`src/rtl/mem_arbiter_pkg.sv`:
```
// Shared types and helpers for the instruction/data line-fill memory arbiter.
package arb_types;

  typedef enum logic [1:0] {
    IDLE    = 2'd0,
    SERVE_I = 2'd1,
    SERVE_D = 2'd2
  } arb_state_t;

  typedef enum logic {
    REQ_I = 1'b0,
    REQ_D = 1'b1
  } arb_req_t;

  localparam int unsigned ARB_LINE_W_DEFAULT = 256;

  // Mask that clears the byte-offset bits of a line address.
  function automatic logic [31:0] align_mask(input int unsigned off_w);
    return ~((32'd1 << off_w) - 32'd1);
  endfunction

endpackage

```
`src/rtl/arb_pick.sv`:
```
// Combinational winner selection for mem_arbiter.
// ARB_ROUND_ROBIN_EN selects round-robin on contention; otherwise the data side always wins.
module arb_pick
  import arb_types::*;
(
  input  logic     i_req,
  input  logic     d_req,
  input  arb_req_t last_grant,
  output logic     grant_valid,
  output arb_req_t grant_id
);

`ifdef ARB_ROUND_ROBIN_EN
  // On contention the side that did not win last time is granted.
  always_comb begin
    grant_valid = i_req | d_req;
    grant_id    = REQ_I;
    if (i_req && d_req) begin
      grant_id = (last_grant == REQ_I) ? REQ_D : REQ_I;
    end else if (d_req) begin
      grant_id = REQ_D;
    end else begin
      grant_id = REQ_I;
    end
  end
`else
  logic unused_last_grant;
  assign unused_last_grant = last_grant;

  // Data misses stall the whole pipeline, so the data side takes every contention.
  always_comb begin
    grant_valid = i_req | d_req;
    grant_id    = REQ_I;
    if (d_req) begin
      grant_id = REQ_D;
    end else begin
      grant_id = REQ_I;
    end
  end
`endif

endmodule

```
`src/rtl/mem_arbiter.sv`:
```
// Serializes I-cache and D-cache line misses onto one physical memory port.
// Contention policy is chosen in arb_pick via ARB_ROUND_ROBIN_EN.
module mem_arbiter
  import arb_types::*;
#(
  parameter int unsigned LINE_W = ARB_LINE_W_DEFAULT
) (
  input  logic              clk,
  input  logic              rst,
  input  logic              i_read,
  input  logic [31:0]       i_addr,
  output logic [LINE_W-1:0] i_rdata,
  output logic              i_resp,
  input  logic              d_read,
  input  logic              d_write,
  input  logic [31:0]       d_addr,
  input  logic [LINE_W-1:0] d_wdata,
  output logic [LINE_W-1:0] d_rdata,
  output logic              d_resp,
  output logic              pmem_read,
  output logic              pmem_write,
  output logic [31:0]       pmem_addr,
  output logic [LINE_W-1:0] pmem_wdata,
  input  logic [LINE_W-1:0] pmem_rdata,
  input  logic              pmem_resp
);

  localparam int unsigned OFF_W     = $clog2(LINE_W / 8);
  localparam logic [31:0] ADDR_MASK = align_mask(OFF_W);

  arb_state_t state_q, state_d;
  arb_req_t   last_grant_q, last_grant_d;
  logic       grant_valid_s;
  arb_req_t   grant_id_s;
  logic       serve_i_s, serve_d_s;

  arb_pick u_pick (
    .i_req       (i_read),
    .d_req       (d_read | d_write),
    .last_grant  (last_grant_q),
    .grant_valid (grant_valid_s),
    .grant_id    (grant_id_s)
  );

  // Next-state: grant only from IDLE, hold the grant until the memory responds.
  always_comb begin
    state_d      = state_q;
    last_grant_d = last_grant_q;
    case (state_q)
      IDLE: begin
        if (grant_valid_s) begin
          state_d      = (grant_id_s == REQ_D) ? SERVE_D : SERVE_I;
          last_grant_d = grant_id_s;
        end else begin
          state_d = IDLE;
        end
      end
      SERVE_I, SERVE_D: begin
        if (pmem_resp) begin
          state_d = IDLE;
        end else begin
          state_d = state_q;
        end
      end
      default: state_d = IDLE;
    endcase
  end

  // State and grant-history registers.
  always_ff @(posedge clk) begin
    if (rst) begin
      state_q      <= IDLE;
      last_grant_q <= REQ_I;
    end else begin
      state_q      <= state_d;
      last_grant_q <= last_grant_d;
    end
  end

  // Outputs are silenced while rst is high so an aborted transfer never completes.
  assign serve_i_s = (state_q == SERVE_I) && !rst;
  assign serve_d_s = (state_q == SERVE_D) && !rst;

  // Strobe decode and response routing from the registered state.
  always_comb begin
    pmem_read  = 1'b0;
    pmem_write = 1'b0;
    pmem_addr  = 32'd0;
    pmem_wdata = '0;
    i_rdata    = '0;
    i_resp     = 1'b0;
    d_rdata    = '0;
    d_resp     = 1'b0;
    if (serve_i_s) begin
      pmem_read = 1'b1;
      pmem_addr = i_addr & ADDR_MASK;
      i_resp    = pmem_resp;
      i_rdata   = pmem_rdata;
    end else if (serve_d_s) begin
      pmem_write = d_write;
      pmem_read  = d_read & ~d_write;
      pmem_addr  = d_addr & ADDR_MASK;
      pmem_wdata = d_wdata;
      d_resp     = pmem_resp;
      d_rdata    = pmem_rdata;
    end else begin
      pmem_read = 1'b0;
    end
  end

endmodule

```
`config.mk`:
```
export PLATFORM = asap7
export DESIGN_NAME = mem_arbiter
export DESIGN_NICKNAME = d
export VERILOG_FILES = /design/src/rtl/mem_arbiter_pkg.sv /design/src/rtl/arb_pick.sv /design/src/rtl/mem_arbiter.sv
export SDC_FILE = /design/constraint.sdc
export NUM_CORES = 1
export LEC_CHECK = 0
export ABC_AREA = 1
export ABC_CLOCK_PERIOD_IN_PS = 150
export BUFFER_PORTS_ARGS = -buffer_cell BUFx4_ASAP7_75t_R
export CAP_MARGIN = 20
export CORE_AREA = 1 1 46.4 46.6
export CORNER = BC
export DETAILED_ROUTE_END_ITERATION = 16
export DIE_AREA = 0 0 47.4 47.6
export GPL_TIMING_DRIVEN = 0
export PLACE_DENSITY = 0.34
export SETUP_SLACK_MARGIN = 30.0
export SLEW_MARGIN = 10
export SYNTH_ARGS = -nofsm -noshare
export SYNTH_HDL_FRONTEND = slang
export SYNTH_SLANG_ARGS = --single-unit
```
`constraint.sdc`:
```
# times in ps, capacitances in fF
create_clock -name clk -period 150 [get_ports clk]
set_clock_uncertainty 10 [all_clocks]
set_input_delay 15 -clock clk [delete_from_list [all_inputs] [get_ports clk]]
set_output_delay 15 -clock clk [all_outputs]
set_load 2 [all_outputs]
```
# Yosys cells after proc, flatten, opt, wreduce, memory -nomap -nowiden
# Cells that the tools add are included.
totals:
  ff_bits: 2
  output_inout_bits: 804
  wordCells: 32
op_classes:
  eq_ne: 3
  n_mux: 19
  bitwise_logic: 4
  n_reduce_logical: 5
ops:
  columns: ["op", "count"]
  rows:
  - ["$mux W256", 5]
  - ["$mux W32", 2]
  - ["$mux W1", 8]
  - ["$mux W2", 3]
  - ["$pmux W2 S2", 1]
  - ["$eq A2 B1 Y1 const B", 1]
  - ["$eq A2 B2 Y1 const B", 1]
  - ["$logic_and A1 B1 Y1", 2]
  - ["$logic_not A2 Y1", 1]
  - ["$ne A2 B2 Y1 const B", 1]
  - ["$or A1 B1 Y1", 2]
  - ["$reduce_or A2 Y1", 1]
  - ["$and A1 B1 Y1", 1]
  - ["$logic_not A1 Y1", 1]
  - ["$not A1 Y1", 1]

# Logic depth before layout (Yosys ltp)
# Gate-level depths: netlist of the first run.
logic_depth:
  word_depth: 5
  depth_mapped: 6

# Hierarchy
# Synthesis of the first run repeated with hierarchy kept, for this count alone.
hier_totals:
  cells_unflattened: 1266
  area_unflattened_um2: 116.144
by_module_without_submodules:
  columns: ["mod", "n_inst", "cells_each", "area_per_inst_um2", "seq_area_each_um2"]
  rows:
  - ["mem_arbiter", 1, 1262, 115.809, 0.875]
  - ["arb_pick", 1, 4, 0.335, 0.000]

# Least setup slack after synthesis of the first run
# No wires, ideal clock.
synth_timing:
  kind: "register -> output"
  start: "reg state_q[1]"
  end: "out i_rdata[226]"
  arrival_ps: 153.3
  setup_slack_ps: -28.3
  stages_incl_launch_ff: 7
  cell_sequence: "DFFHQNx1 > INVx2 > NOR2x1 > NAND2x1 > BUFx3 > BUFx6f > NOR2x1"
synth_via:
  elab_chain_cells: 3
synth_rtl:
  columns: ["item", "line_no", "text"]
  rows:
  - ["from (decl)", "mem_arbiter.sv:31", "arb_state_t state_q, state_d;"]
  - ["from (signal assigned)", "mem_arbiter.sv:75", "state_q <= state_d;"]
  - ["$eq A2 B1 Y1", "mem_arbiter.sv:81", "assign serve_i_s = (state_q == SERVE_I) && !rst;"]
  - ["$logic_and A1 B1 Y1", "mem_arbiter.sv:81", null]
  - ["$mux W256", "mem_arbiter.sv:94", "if (serve_i_s) begin"]
  - ["to (decl)", "mem_arbiter.sv:12", "output logic [LINE_W-1:0] i_rdata,"]
# No other way between the ends.

# Final worst setup path of the first run
layout_timing:
  start: "reg state_q[0]"
  end: "out i_rdata[212]"
# Same word-level chain as after synthesis.

==> results_dict.tcl, run 1 <==
set metrics [dict create \
    status "complete, but fails checks" \
    violations "negative setup slack" \
    stdcell_area_um2 290 \
    max_freq_mhz 4030 \
    grt_pass1_vias 17604 \
    post-route-period-util_pct 165 \
    clk_latency_ps 27 \
    grt_pass1_wl_mm 22.6 \
    cp.arrival_ps 223 \
    start_kind "register" \
    insertedDiodeCount 0 \
    netlist_top_cells_area "NOR2x1 (44%), AND3x1 (22%), INVx1 (11%), NAND3x1 (8.7%), BUFx2 (5.3%)" \
    drc 0 \
    clk_pin_slew_ps 5 \
    finalHoldViolations 0 \
    synth-seq-area-share_pct 0.565 \
    grt_max_degree 14 \
    synth_seq_cells 2 \
    irDropWorstVdd_mv 3.64 \
    seq_area_um2 0.612 \
    worstMarginPinSlew_ps 83.5 \
    instances_no_fill 3139 \
    period_needed_ps 248 \
    slew_viol_final 0 \
    die_w_um 47.4 \
    p_per_area_nw_per_um2 8660 \
    top_register "state_q" \
    io_pins 1386 \
    numCtsBuffers 3 \
    dpl.cell_count 3057 \
    leakage_uw 0.235 \
    dp_hpwl_mm 18.1 \
    place_area_um2 265 \
    routed_wirelength_mm 19.2 \
    syn_inst 1262 \
    rsz0062_at_grt "yes" \
    die_height_um 47.6 \
    synthFlopType "DFFHQNx1" \
    worst_setup_path_end_kind "output pin" \
    wl_per_cell_um 6.11 \
    ys_warn_count 1 \
    cts_root_buffer "BUFx16f" \
    reg_top3 "state_q: 2 flops" \
    drive_above_1_share_pct 63.8 \
    vias 18816 \
    criticalPathCategory "register to output pin" \
    drt-vias-per-instance 5.99 \
    gp_congestion 0.688 \
    dieArea_um2 2260 \
    path_max_fanout 10 \
    setup_ws_ps -98.0 \
    syn_to_final_growth_pct 182 \
    cts.sinks 2 \
    multiInputGateArea_um2 89.2 \
    overflow 0 \
    hp-class "input port to register" \
    grt_usage_pct 9.72 \
    cts_tree "done" \
    synth_top_area_share_pct 43.9 \
    synth_cell_type_count 18 \
    largest_register_ffs 2 \
    drtPass1Iterations 5 \
    async_reset_ff_share_pct 0 \
    synth_area_um2 103 \
    rows 168 \
    cts.path.max_buffers 2 \
    cts_htree_levels 1 \
    cap_violations 0 \
    synth_top_area_cell "NOR2x1" \
    io_buffers 1370 \
    coreArea_um2 2060 \
    crit_required_ps 125 \
    initial_core_util_pct 5.01 \
    setup_viol 799 \
    fillers 8702 \
    fin_nets 3302 \
    antenna_left 0 \
    drt_iter0_markers 226 \
    syn_avg_cell_area_um2 0.0817 \
    slew-limit-headroom_pct 73.9 \
]
==> synthesized netlist by cell type, types with 2 or more instances <==
master,count
BUFx6f,2
AND3x1,256
INVx2,3
BUFx4f,14
BUFx3,38
BUFx2,75
DFFHQNx1,2
NOR2x1,517
NAND3x1,56
OAI21x1,2
INVx1,259
NAND2x1,32
==> worst max-delay path, cell delays in order, from the launching register on <==
cell and delay (ps):
DFFHQNx2 44, BUFx6f 16, NOR2x2 9, NAND2x2 18
BUFx6f 20, BUFx12f 18, BUFx6f 14, BUFx12f 15
NOR2x1 8, BUFx4 20
==> stage by stage <==
step	setup WS (ps)	power [µW]	hold slack, ps	util (%)	TNS [ps]
final	-98.0	2520	3.37	14.1	-67081
after global routing	-110	2610	4.12	14.1	-74911
after CTS	-96.4	2490	2.80	13.5	-68771
after detailed placement	-92.3	2160	21.7	12.9	-50774
after global placement	-87.7	2160	21.6	12.9	-50271
after floorplan	-21.0	873	1.02	-	-14126
==> layer usage <==
layer / up-vias / GRT usage [%] / wire length, µm
M7: - / 0 / 0
M6: 2 / 0 / 0
M5: 12 / 7.19 / 2540
M4: 918 / 9.13 / 3400
M3: 1967 / 16.4 / 7410
M2: 9304 / 16.1 / 5810
M1: 6613 / - / -
==> cell usage in the layout, fill, tap and decap left out, types with 3 or more instances in the layout <==
master   Yosys  routed
AND3x1     256     255
BUFx12f      0      57
BUFx16f      0       3
BUFx2       75      51
BUFx3       38      50
BUFx4        0    1199
BUFx4f      14      68
BUFx6f       2     153
INVx1      259     259
INVx2        3       3
NAND2x1     32      31
NAND3x1     56      52
NAND3x2      0       4
NOR2x1     517     377
NOR2x2       1     141
TIELOx1      1       5
==> cells by family after synthesis <==
group	synth area share, %
buffers and inverters	21.5
and+or+nand+nor	77.5
AOI/OAI and AO/OA	0.339
other	0.0424
DFF	0.565
==> cell type report <==
class                   count  share of cell area [%]
flip-flops and latches      2                   0.211
inverters                 262                    3.96
plain buffers             129                    6.45
well taps                 421                    4.23
tie cells                   5                  0.0753
clock buffers               3                   0.331
multi-input cells         868                    30.7
repair buffers           1449                    54.0
==> path summary, 6_finish.rpt <==
check	startpoint	end	slack, ps	depth (start not counted)
setup / recovery	state_q[0]$_SDFFE_PP0P_	i_rdata[212]	-98	9
hold / removal	d_write	state_q[1]$_SDFFE_PP0P_	3	3
setup reg to reg	state_q[0]$_SDFFE_PP0P_	state_q[0]$_SDFFE_PP0P_	1	6
hold reg to reg	state_q[0]$_SDFFE_PP0P_	state_q[1]$_SDFFE_PP0P_	55	3
==> power breakdown <==
part	total (µW)	internal, µW	switching [µW]
Combinational	2280	1200	1080
Clock	208	181	27.6
Sequential	24.2	22.7	1.50
Total	2520	1400	1110
==> what timing repair did <==
action | 4_1_cts | 5_1_grt
hold buffers | 1 | 0
setup buffers | 19 | 37
hold endpoints to repair | 1 | 0
pin swaps | 3 | 6
resized for setup | 208 | 258
cloned | 16 | 6
setup endpoints to repair | 800 | 800
Power figures use the tool's default switching activity.
==> run 2, diff against run 1 <==
--- a/config.mk
+++ b/config.mk
@@ -6,15 +6,14 @@
 export NUM_CORES = 1
 export LEC_CHECK = 0
 export ABC_AREA = 1
-export ABC_CLOCK_PERIOD_IN_PS = 150
+export ABC_CLOCK_PERIOD_IN_PS = 230
 export BUFFER_PORTS_ARGS = -buffer_cell BUFx4_ASAP7_75t_R
-export CAP_MARGIN = 20
-export CORE_AREA = 1 1 46.4 46.6
+export CORE_AREA = 1 1 46.8 47
 export CORNER = BC
 export DETAILED_ROUTE_END_ITERATION = 16
-export DIE_AREA = 0 0 47.4 47.6
+export DIE_AREA = 0 0 47.8 48
 export GPL_TIMING_DRIVEN = 0
-export PLACE_DENSITY = 0.34
+export PLACE_DENSITY = 0.33
 export SETUP_SLACK_MARGIN = 30.0
 export SLEW_MARGIN = 10
 export SYNTH_ARGS = -nofsm -noshare
==> constraint.sdc (replaced) <==
# times in ps, capacitances in fF
create_clock -name clk -period 230 [get_ports clk]
set_clock_uncertainty 10 [all_clocks]
set_input_delay 23 -clock clk [delete_from_list [all_inputs] [get_ports clk]]
set_output_delay 23 -clock clk [all_outputs]
set_load 2 [all_outputs]
==> run 2 against run 1 <==
- the run still ends with negative setup slack unresolved
- final cell count shrank 0.38%
- via count fell by 0.62%
- design area down 2.9%
- clock power shrank 35%
- largest power group unchanged
==> results_dict.tcl, run 2 (same netlist as run 1, synthesis figures left out) <==
set metrics [dict create \
    instances_no_fill 3127 \
    fin_nets 3285 \
    criticalPathCategory "register to output pin" \
    dieArea_um2 2290 \
    leakage_uw 0.223 \
    largest_register_ffs 2 \
    gp_congestion 0.710 \
    period_needed_ps 260 \
    rsz0062_at_grt "yes" \
    die_w_um 47.8 \
    cts.path.max_buffers 2 \
    final_util_pct 13.4 \
    grt_usage_pct 9.95 \
    cp.arrival_ps 227 \
    crit_required_ps 197 \
    vias 18699 \
    slew-limit-headroom_pct 79.9 \
    cp_slowest_stage_delay_ps 49 \
    reg_top3 "state_q: 2 flops" \
    drtPass1Iterations 4 \
    max_freq_mhz 3840 \
    hp-class "input port to register" \
    path_max_fanout 10 \
    post-route-period-util_pct 113 \
    insertedDiodeCount 0 \
    io_buffers 1370 \
    fillers 8861 \
    cts_htree_levels 1 \
    top_register "state_q" \
    drive_above_1_share_pct 61.2 \
    start_kind "register" \
    overflow 0 \
    dpl.cell_count 3062 \
    finalHoldViolations 0 \
    wl_per_cell_um 6.41 \
    io_pins 1386 \
    slew_viol_final 0 \
    grt_pass1_wl_mm 23.4 \
    crit_chain "NOR2x2 -> BUFx3 -> BUFx3 -> BUFx3 -> BUFx2 -> AND3x1 -> BUFx4" \
    die_height_um 48 \
    pre_cts_slack_ps -56.4 \
    cts_tree "done" \
    cpMostUsedCell "BUFx3" \
    cpMaxStageDelayCell "DFFHQNx2" \
    p_per_area_nw_per_um2 5720 \
    irDropWorstVdd_mv 3.36 \
    layout_commonest_cell "BUFx4" \
    timing.hold.ws_ps 3.84 \
    dp_hpwl_mm 18.9 \
    cts_root_buffer "BUFx16f" \
    final_cell_mix "BUFx4 (1272), NOR2x1 (444), INVx1 (259)" \
    grt_max_degree 13 \
    status "complete, but fails checks" \
    worstMarginPinSlew_ps 64.2 \
    drt-vias-per-instance 5.98 \
    clk_latency_ps 26 \
    violations "negative setup slack" \
    syn_to_final_growth_pct 174 \
    cap_violations 0 \
    clk_pin_slew_ps 5 \
    numCtsBuffers 3 \
    initial_core_util_pct 4.91 \
    coreArea_um2 2100 \
    routed_wirelength_mm 20.1 \
    antenna_left 0 \
    rows 170 \
    worst_setup_path_end_kind "output pin" \
    setup_viol 789 \
    drt_iter0_markers 191 \
    setup_ws_ps -30.3 \
    cts.sinks 2 \
    drc 0 \
    grt_pass1_vias 17605 \
]
## run 2: power by group
| part | switching [µW] | leakage, µW | total, µW | internal, µW |
|---|---|---|---|---|
| logic | 693 | 0.221 | 1460 | 767 |
| registers | 1.52 | 0.000405 | 16.3 | 14.8 |
| clock network | 18.1 | 0.000978 | 136 | 118 |
| total | 712 | 0.223 | 1610 | 900 |
## run 2: metal layers
| layer | share of wire, % | vias up | wire length, µm | GRT usage (%) |
|---|---|---|---|---|
| M7 | 0.14 | - | 28 | 0.124 |
| M6 | 0.090 | 6 | 18 | 0.0781 |
| M5 | 11 | 12 | 2300 | 6.54 |
| M4 | 21 | 783 | 4200 | 11.1 |
| M3 | 40 | 2083 | 7940 | 17.3 |
| M2 | 28 | 9236 | 5560 | 15.0 |
| M1 | - | 6579 | - | - |
## run 2: final timing paths
kind                                         startpoint  slack [ps]                       to  depth (start not counted)
worst max-delay path            state_q[1]$_SDFFE_PP0P_         -30           pmem_wdata[92]                          7
worst min-delay path                                rst           4  state_q[1]$_SDFFE_PP0P_                          2
worst max register to register  state_q[0]$_SDFFE_PP0P_          63  state_q[0]$_SDFFE_PP0P_                          7
worst min register to register  state_q[1]$_SDFFE_PP0P_          59  state_q[1]$_SDFFE_PP0P_                          3
## run 2: worst max-delay path, delay by kind of cell, from the launching register on
kind	cells	cell delay [ps]
buffers and inverters	5	102
and+or+nand+nor	2	44
DFF	1	49
## run 2: layout make-up
type	instances	area (µm²)	share of cell area, %
multi-input combinational	868	85.4	30.3
sequential	2	0.612	0.217
timing repair buffer	1432	152	53.9
tie	5	0.219	0.0775
clock buffer	3	0.962	0.341
inverter	262	11.5	4.08
buffer	129	19.0	6.73
tap	426	12.4	4.40
## run 2: through the flow
stage	power (µW)	area, µm²	setup TNS (ps)
detailed placement	1370	256	-17886
global route	1670	282	-21318
finish	1610	282	-14226
CTS	1580	272	-14782
global placement	1370	256	-17531
floorplan	522	103	0
## run 2: repair_timing
item / CTS / global route
setup buffers: 19 / 21
cloned: 16 / 6
endpoints found under the setup margin: 799 / 799
hold buffers: 0 / 0
gates resized for setup: 324 / 154
pin swaps: 3 / 9
==> run 3, diff against run 2 <==
--- a/config.mk
+++ b/config.mk
@@ -7,7 +7,7 @@
 export LEC_CHECK = 0
 export ABC_AREA = 1
 export ABC_CLOCK_PERIOD_IN_PS = 230
-export BUFFER_PORTS_ARGS = -buffer_cell BUFx4_ASAP7_75t_R
+export BUFFER_PORTS_ARGS = -buffer_cell BUFx2_ASAP7_75t_R
 export CORE_AREA = 1 1 46.8 47
 export CORNER = BC
 export DETAILED_ROUTE_END_ITERATION = 16
==> run 3 against run 2 <==
- the flow still finishes with violations (negative setup slack)
- via count hardly changed
- sequential power hardly changed
- design area is 15% lower
- worst setup slack better by 3.4 ps
- die area stayed put
- wire length is 0.70% lower
- clock-buffer cell count stayed put
- critical path depth is 2 higher
- final cell count hardly changed
- sequential cell count stayed put
- core utilization is 2.1 points lower
- largest power group unchanged
- highest routed layer unchanged
==> results_dict.tcl, run 3 (same netlist as run 1, synthesis figures left out) <==
set metrics [dict create \
    leakage_uw 0.171 \
    gp_congestion 0.702 \
    p_comb_share_pct 88.8 \
    reg_top3 "state_q: 2 flops" \
    top_register "state_q" \
    setup_ws_ps -26.8 \
    coreArea_um2 2100 \
    drive_above_1_share_pct 59.7 \
    grt_pass1_vias 17624 \
    irDropWorstVdd_mv 3.10 \
    worst_setup_path_end_kind "output pin" \
    clk_pin_slew_ps 5 \
    initial_core_util_pct 4.91 \
    dieArea_um2 2290 \
    final_cell_mix "BUFx2 (1309), NOR2x1 (488), INVx1 (259)" \
    setup_viol 777 \
    cap_violations 0 \
    drc 0 \
    vias 18714 \
    rows 170 \
    clk_latency_ps 26 \
    max_freq_mhz 3890 \
    slew_viol_final 0 \
    p_sw_share_pct 50.8 \
    finalHoldViolations 0 \
    start_kind "register" \
    slew-limit-headroom_pct 76.0 \
    drt_iter0_markers 152 \
    cts_root_buffer "BUFx16f" \
    layout_commonest_cell "BUFx2" \
    status "complete, but fails checks" \
    post-route-period-util_pct 112 \
    die_w_um 47.8 \
    violations "negative setup slack" \
    grt_max_degree 13 \
    largest_register_ffs 2 \
    cp.arrival_ps 224 \
    dp_hpwl_mm 18.8 \
    io_buffers 1370 \
    die_height_um 48 \
    drt-vias-per-instance 5.98 \
    antenna_left 0 \
    io_pins 1386 \
    syn_to_final_growth_pct 132 \
    cts_tree "done" \
    criticalPathCategory "register to output pin" \
    overflow 0 \
    period_needed_ps 257 \
    pre_cts_slack_ps -52.1 \
    fin_nets 3287 \
    p_switching_uw 696 \
    path_max_fanout 8 \
    rsz0062_at_grt "yes" \
    routed_wirelength_mm 19.9 \
    wl_per_cell_um 6.36 \
    power_uw 1370 \
    p_per_area_nw_per_um2 5730 \
    cts.path.max_buffers 2 \
    grt_usage_pct 9.84 \
    setup-tns-final_ps -10129 \
    worstMarginPinSlew_ps 76.8 \
    cts.sinks 2 \
    cts_htree_levels 1 \
    hp-class "input port to register" \
    crit_required_ps 197 \
    drtPass1Iterations 4 \
    clkPwrFrac_pct 10.0 \
    numCtsBuffers 3 \
    power_frac_seq_pct 1.2 \
    internal-power_uw 674 \
    insertedDiodeCount 0 \
    grt_pass1_wl_mm 23.1 \
]
run 3: cell count changes in the layout (fill, tap and decap cells not counted):
| cell | change |
|---|---|
| BUFx12f | -2 |
| BUFx2 | +1256 |
| BUFx3 | +101 |
| BUFx4 | -1269 |
| BUFx4f | -29 |
| BUFx6f | -55 |
| NAND2x1 | +3 |
| NAND2x2 | -3 |
| NAND3x1 | -5 |
| NAND3x2 | +5 |
| NOR2x1 | +44 |
| NOR2x2 | -44 |
run 3: final timing paths:
kind	start	slack, ps	cells past startpoint	to
max	state_q[1]$_SDFFE_PP0P_	-27	9	i_rdata[54]
min	rst	9	3	state_q[1]$_SDFFE_PP0P_
max reg2reg	state_q[0]$_SDFFE_PP0P_	67	7	state_q[0]$_SDFFE_PP0P_
min reg2reg	state_q[1]$_SDFFE_PP0P_	59	3	state_q[1]$_SDFFE_PP0P_
run 3: critical path, cell delays in order, from the launching register on:
cell,delay [ps]
DFFHQNx2,49
INVx2,13
NOR2x2,12
NAND2x2,13
BUFx6f,16
BUFx12f,16
BUFx3,21
BUFx12f,15
NOR2x1,10
BUFx2,19
run 3: through the flow:
stage	hold WS [ps]	instances	utilization, %	area, µm²
after global placement	23.5	3062	10.3	216
final	8.71	3129	11.4	239
after global routing	9.79	3129	11.4	239
after CTS	9.14	3106	11.0	230
after floorplan	7.73	1266	-	103
after detailed placement	23.5	3062	10.3	216
run 3: area by class of cell:
cell class                 instances  area, µm²
fill                            8965       1860
inverter                         262       11.5
buffer                           129       18.4
tap                              426       12.4
clock buffer                       3      0.962
sequential                         2      0.612
tie                                5      0.219
multi-input combinational        868       83.4
timing repair buffer            1434        112
run 3: routing by layer:
metal | wire, µm | global-route usage [%] | vias up
M2 | 5690 | 15.3 | 9317
M4 | 3860 | 10.1 | 782
M3 | 7890 | 17.2 | 1993
M6 | 144 | 0.563 | 8
M7 | 4 | 0 | -
M1 | - | - | 6578
M5 | 2330 | 6.52 | 36
run 3: repair_timing:
item / in CTS / in global routing
setup endpoints to repair: 799 / 799
pin swaps: 2 / 7
hold buffers: 1 / 0
hold endpoints to repair: 1 / 0
resized for setup: 238 / 152
gates cloned: 14 / 7
setup buffers: 26 / 16
run 3: power groups by stage:
stage / Clock [µW] / Sequential (µW) / Combinational, µW
after CTS: 137 / 16.3 / 1180
after global placement: 0 / 16.4 / 1100
after global routing: 139 / 16.4 / 1270
after detailed placement: 0 / 16.4 / 1100
final: 137 / 16.3 / 1220
after floorplan: 0 / 16.2 / 506
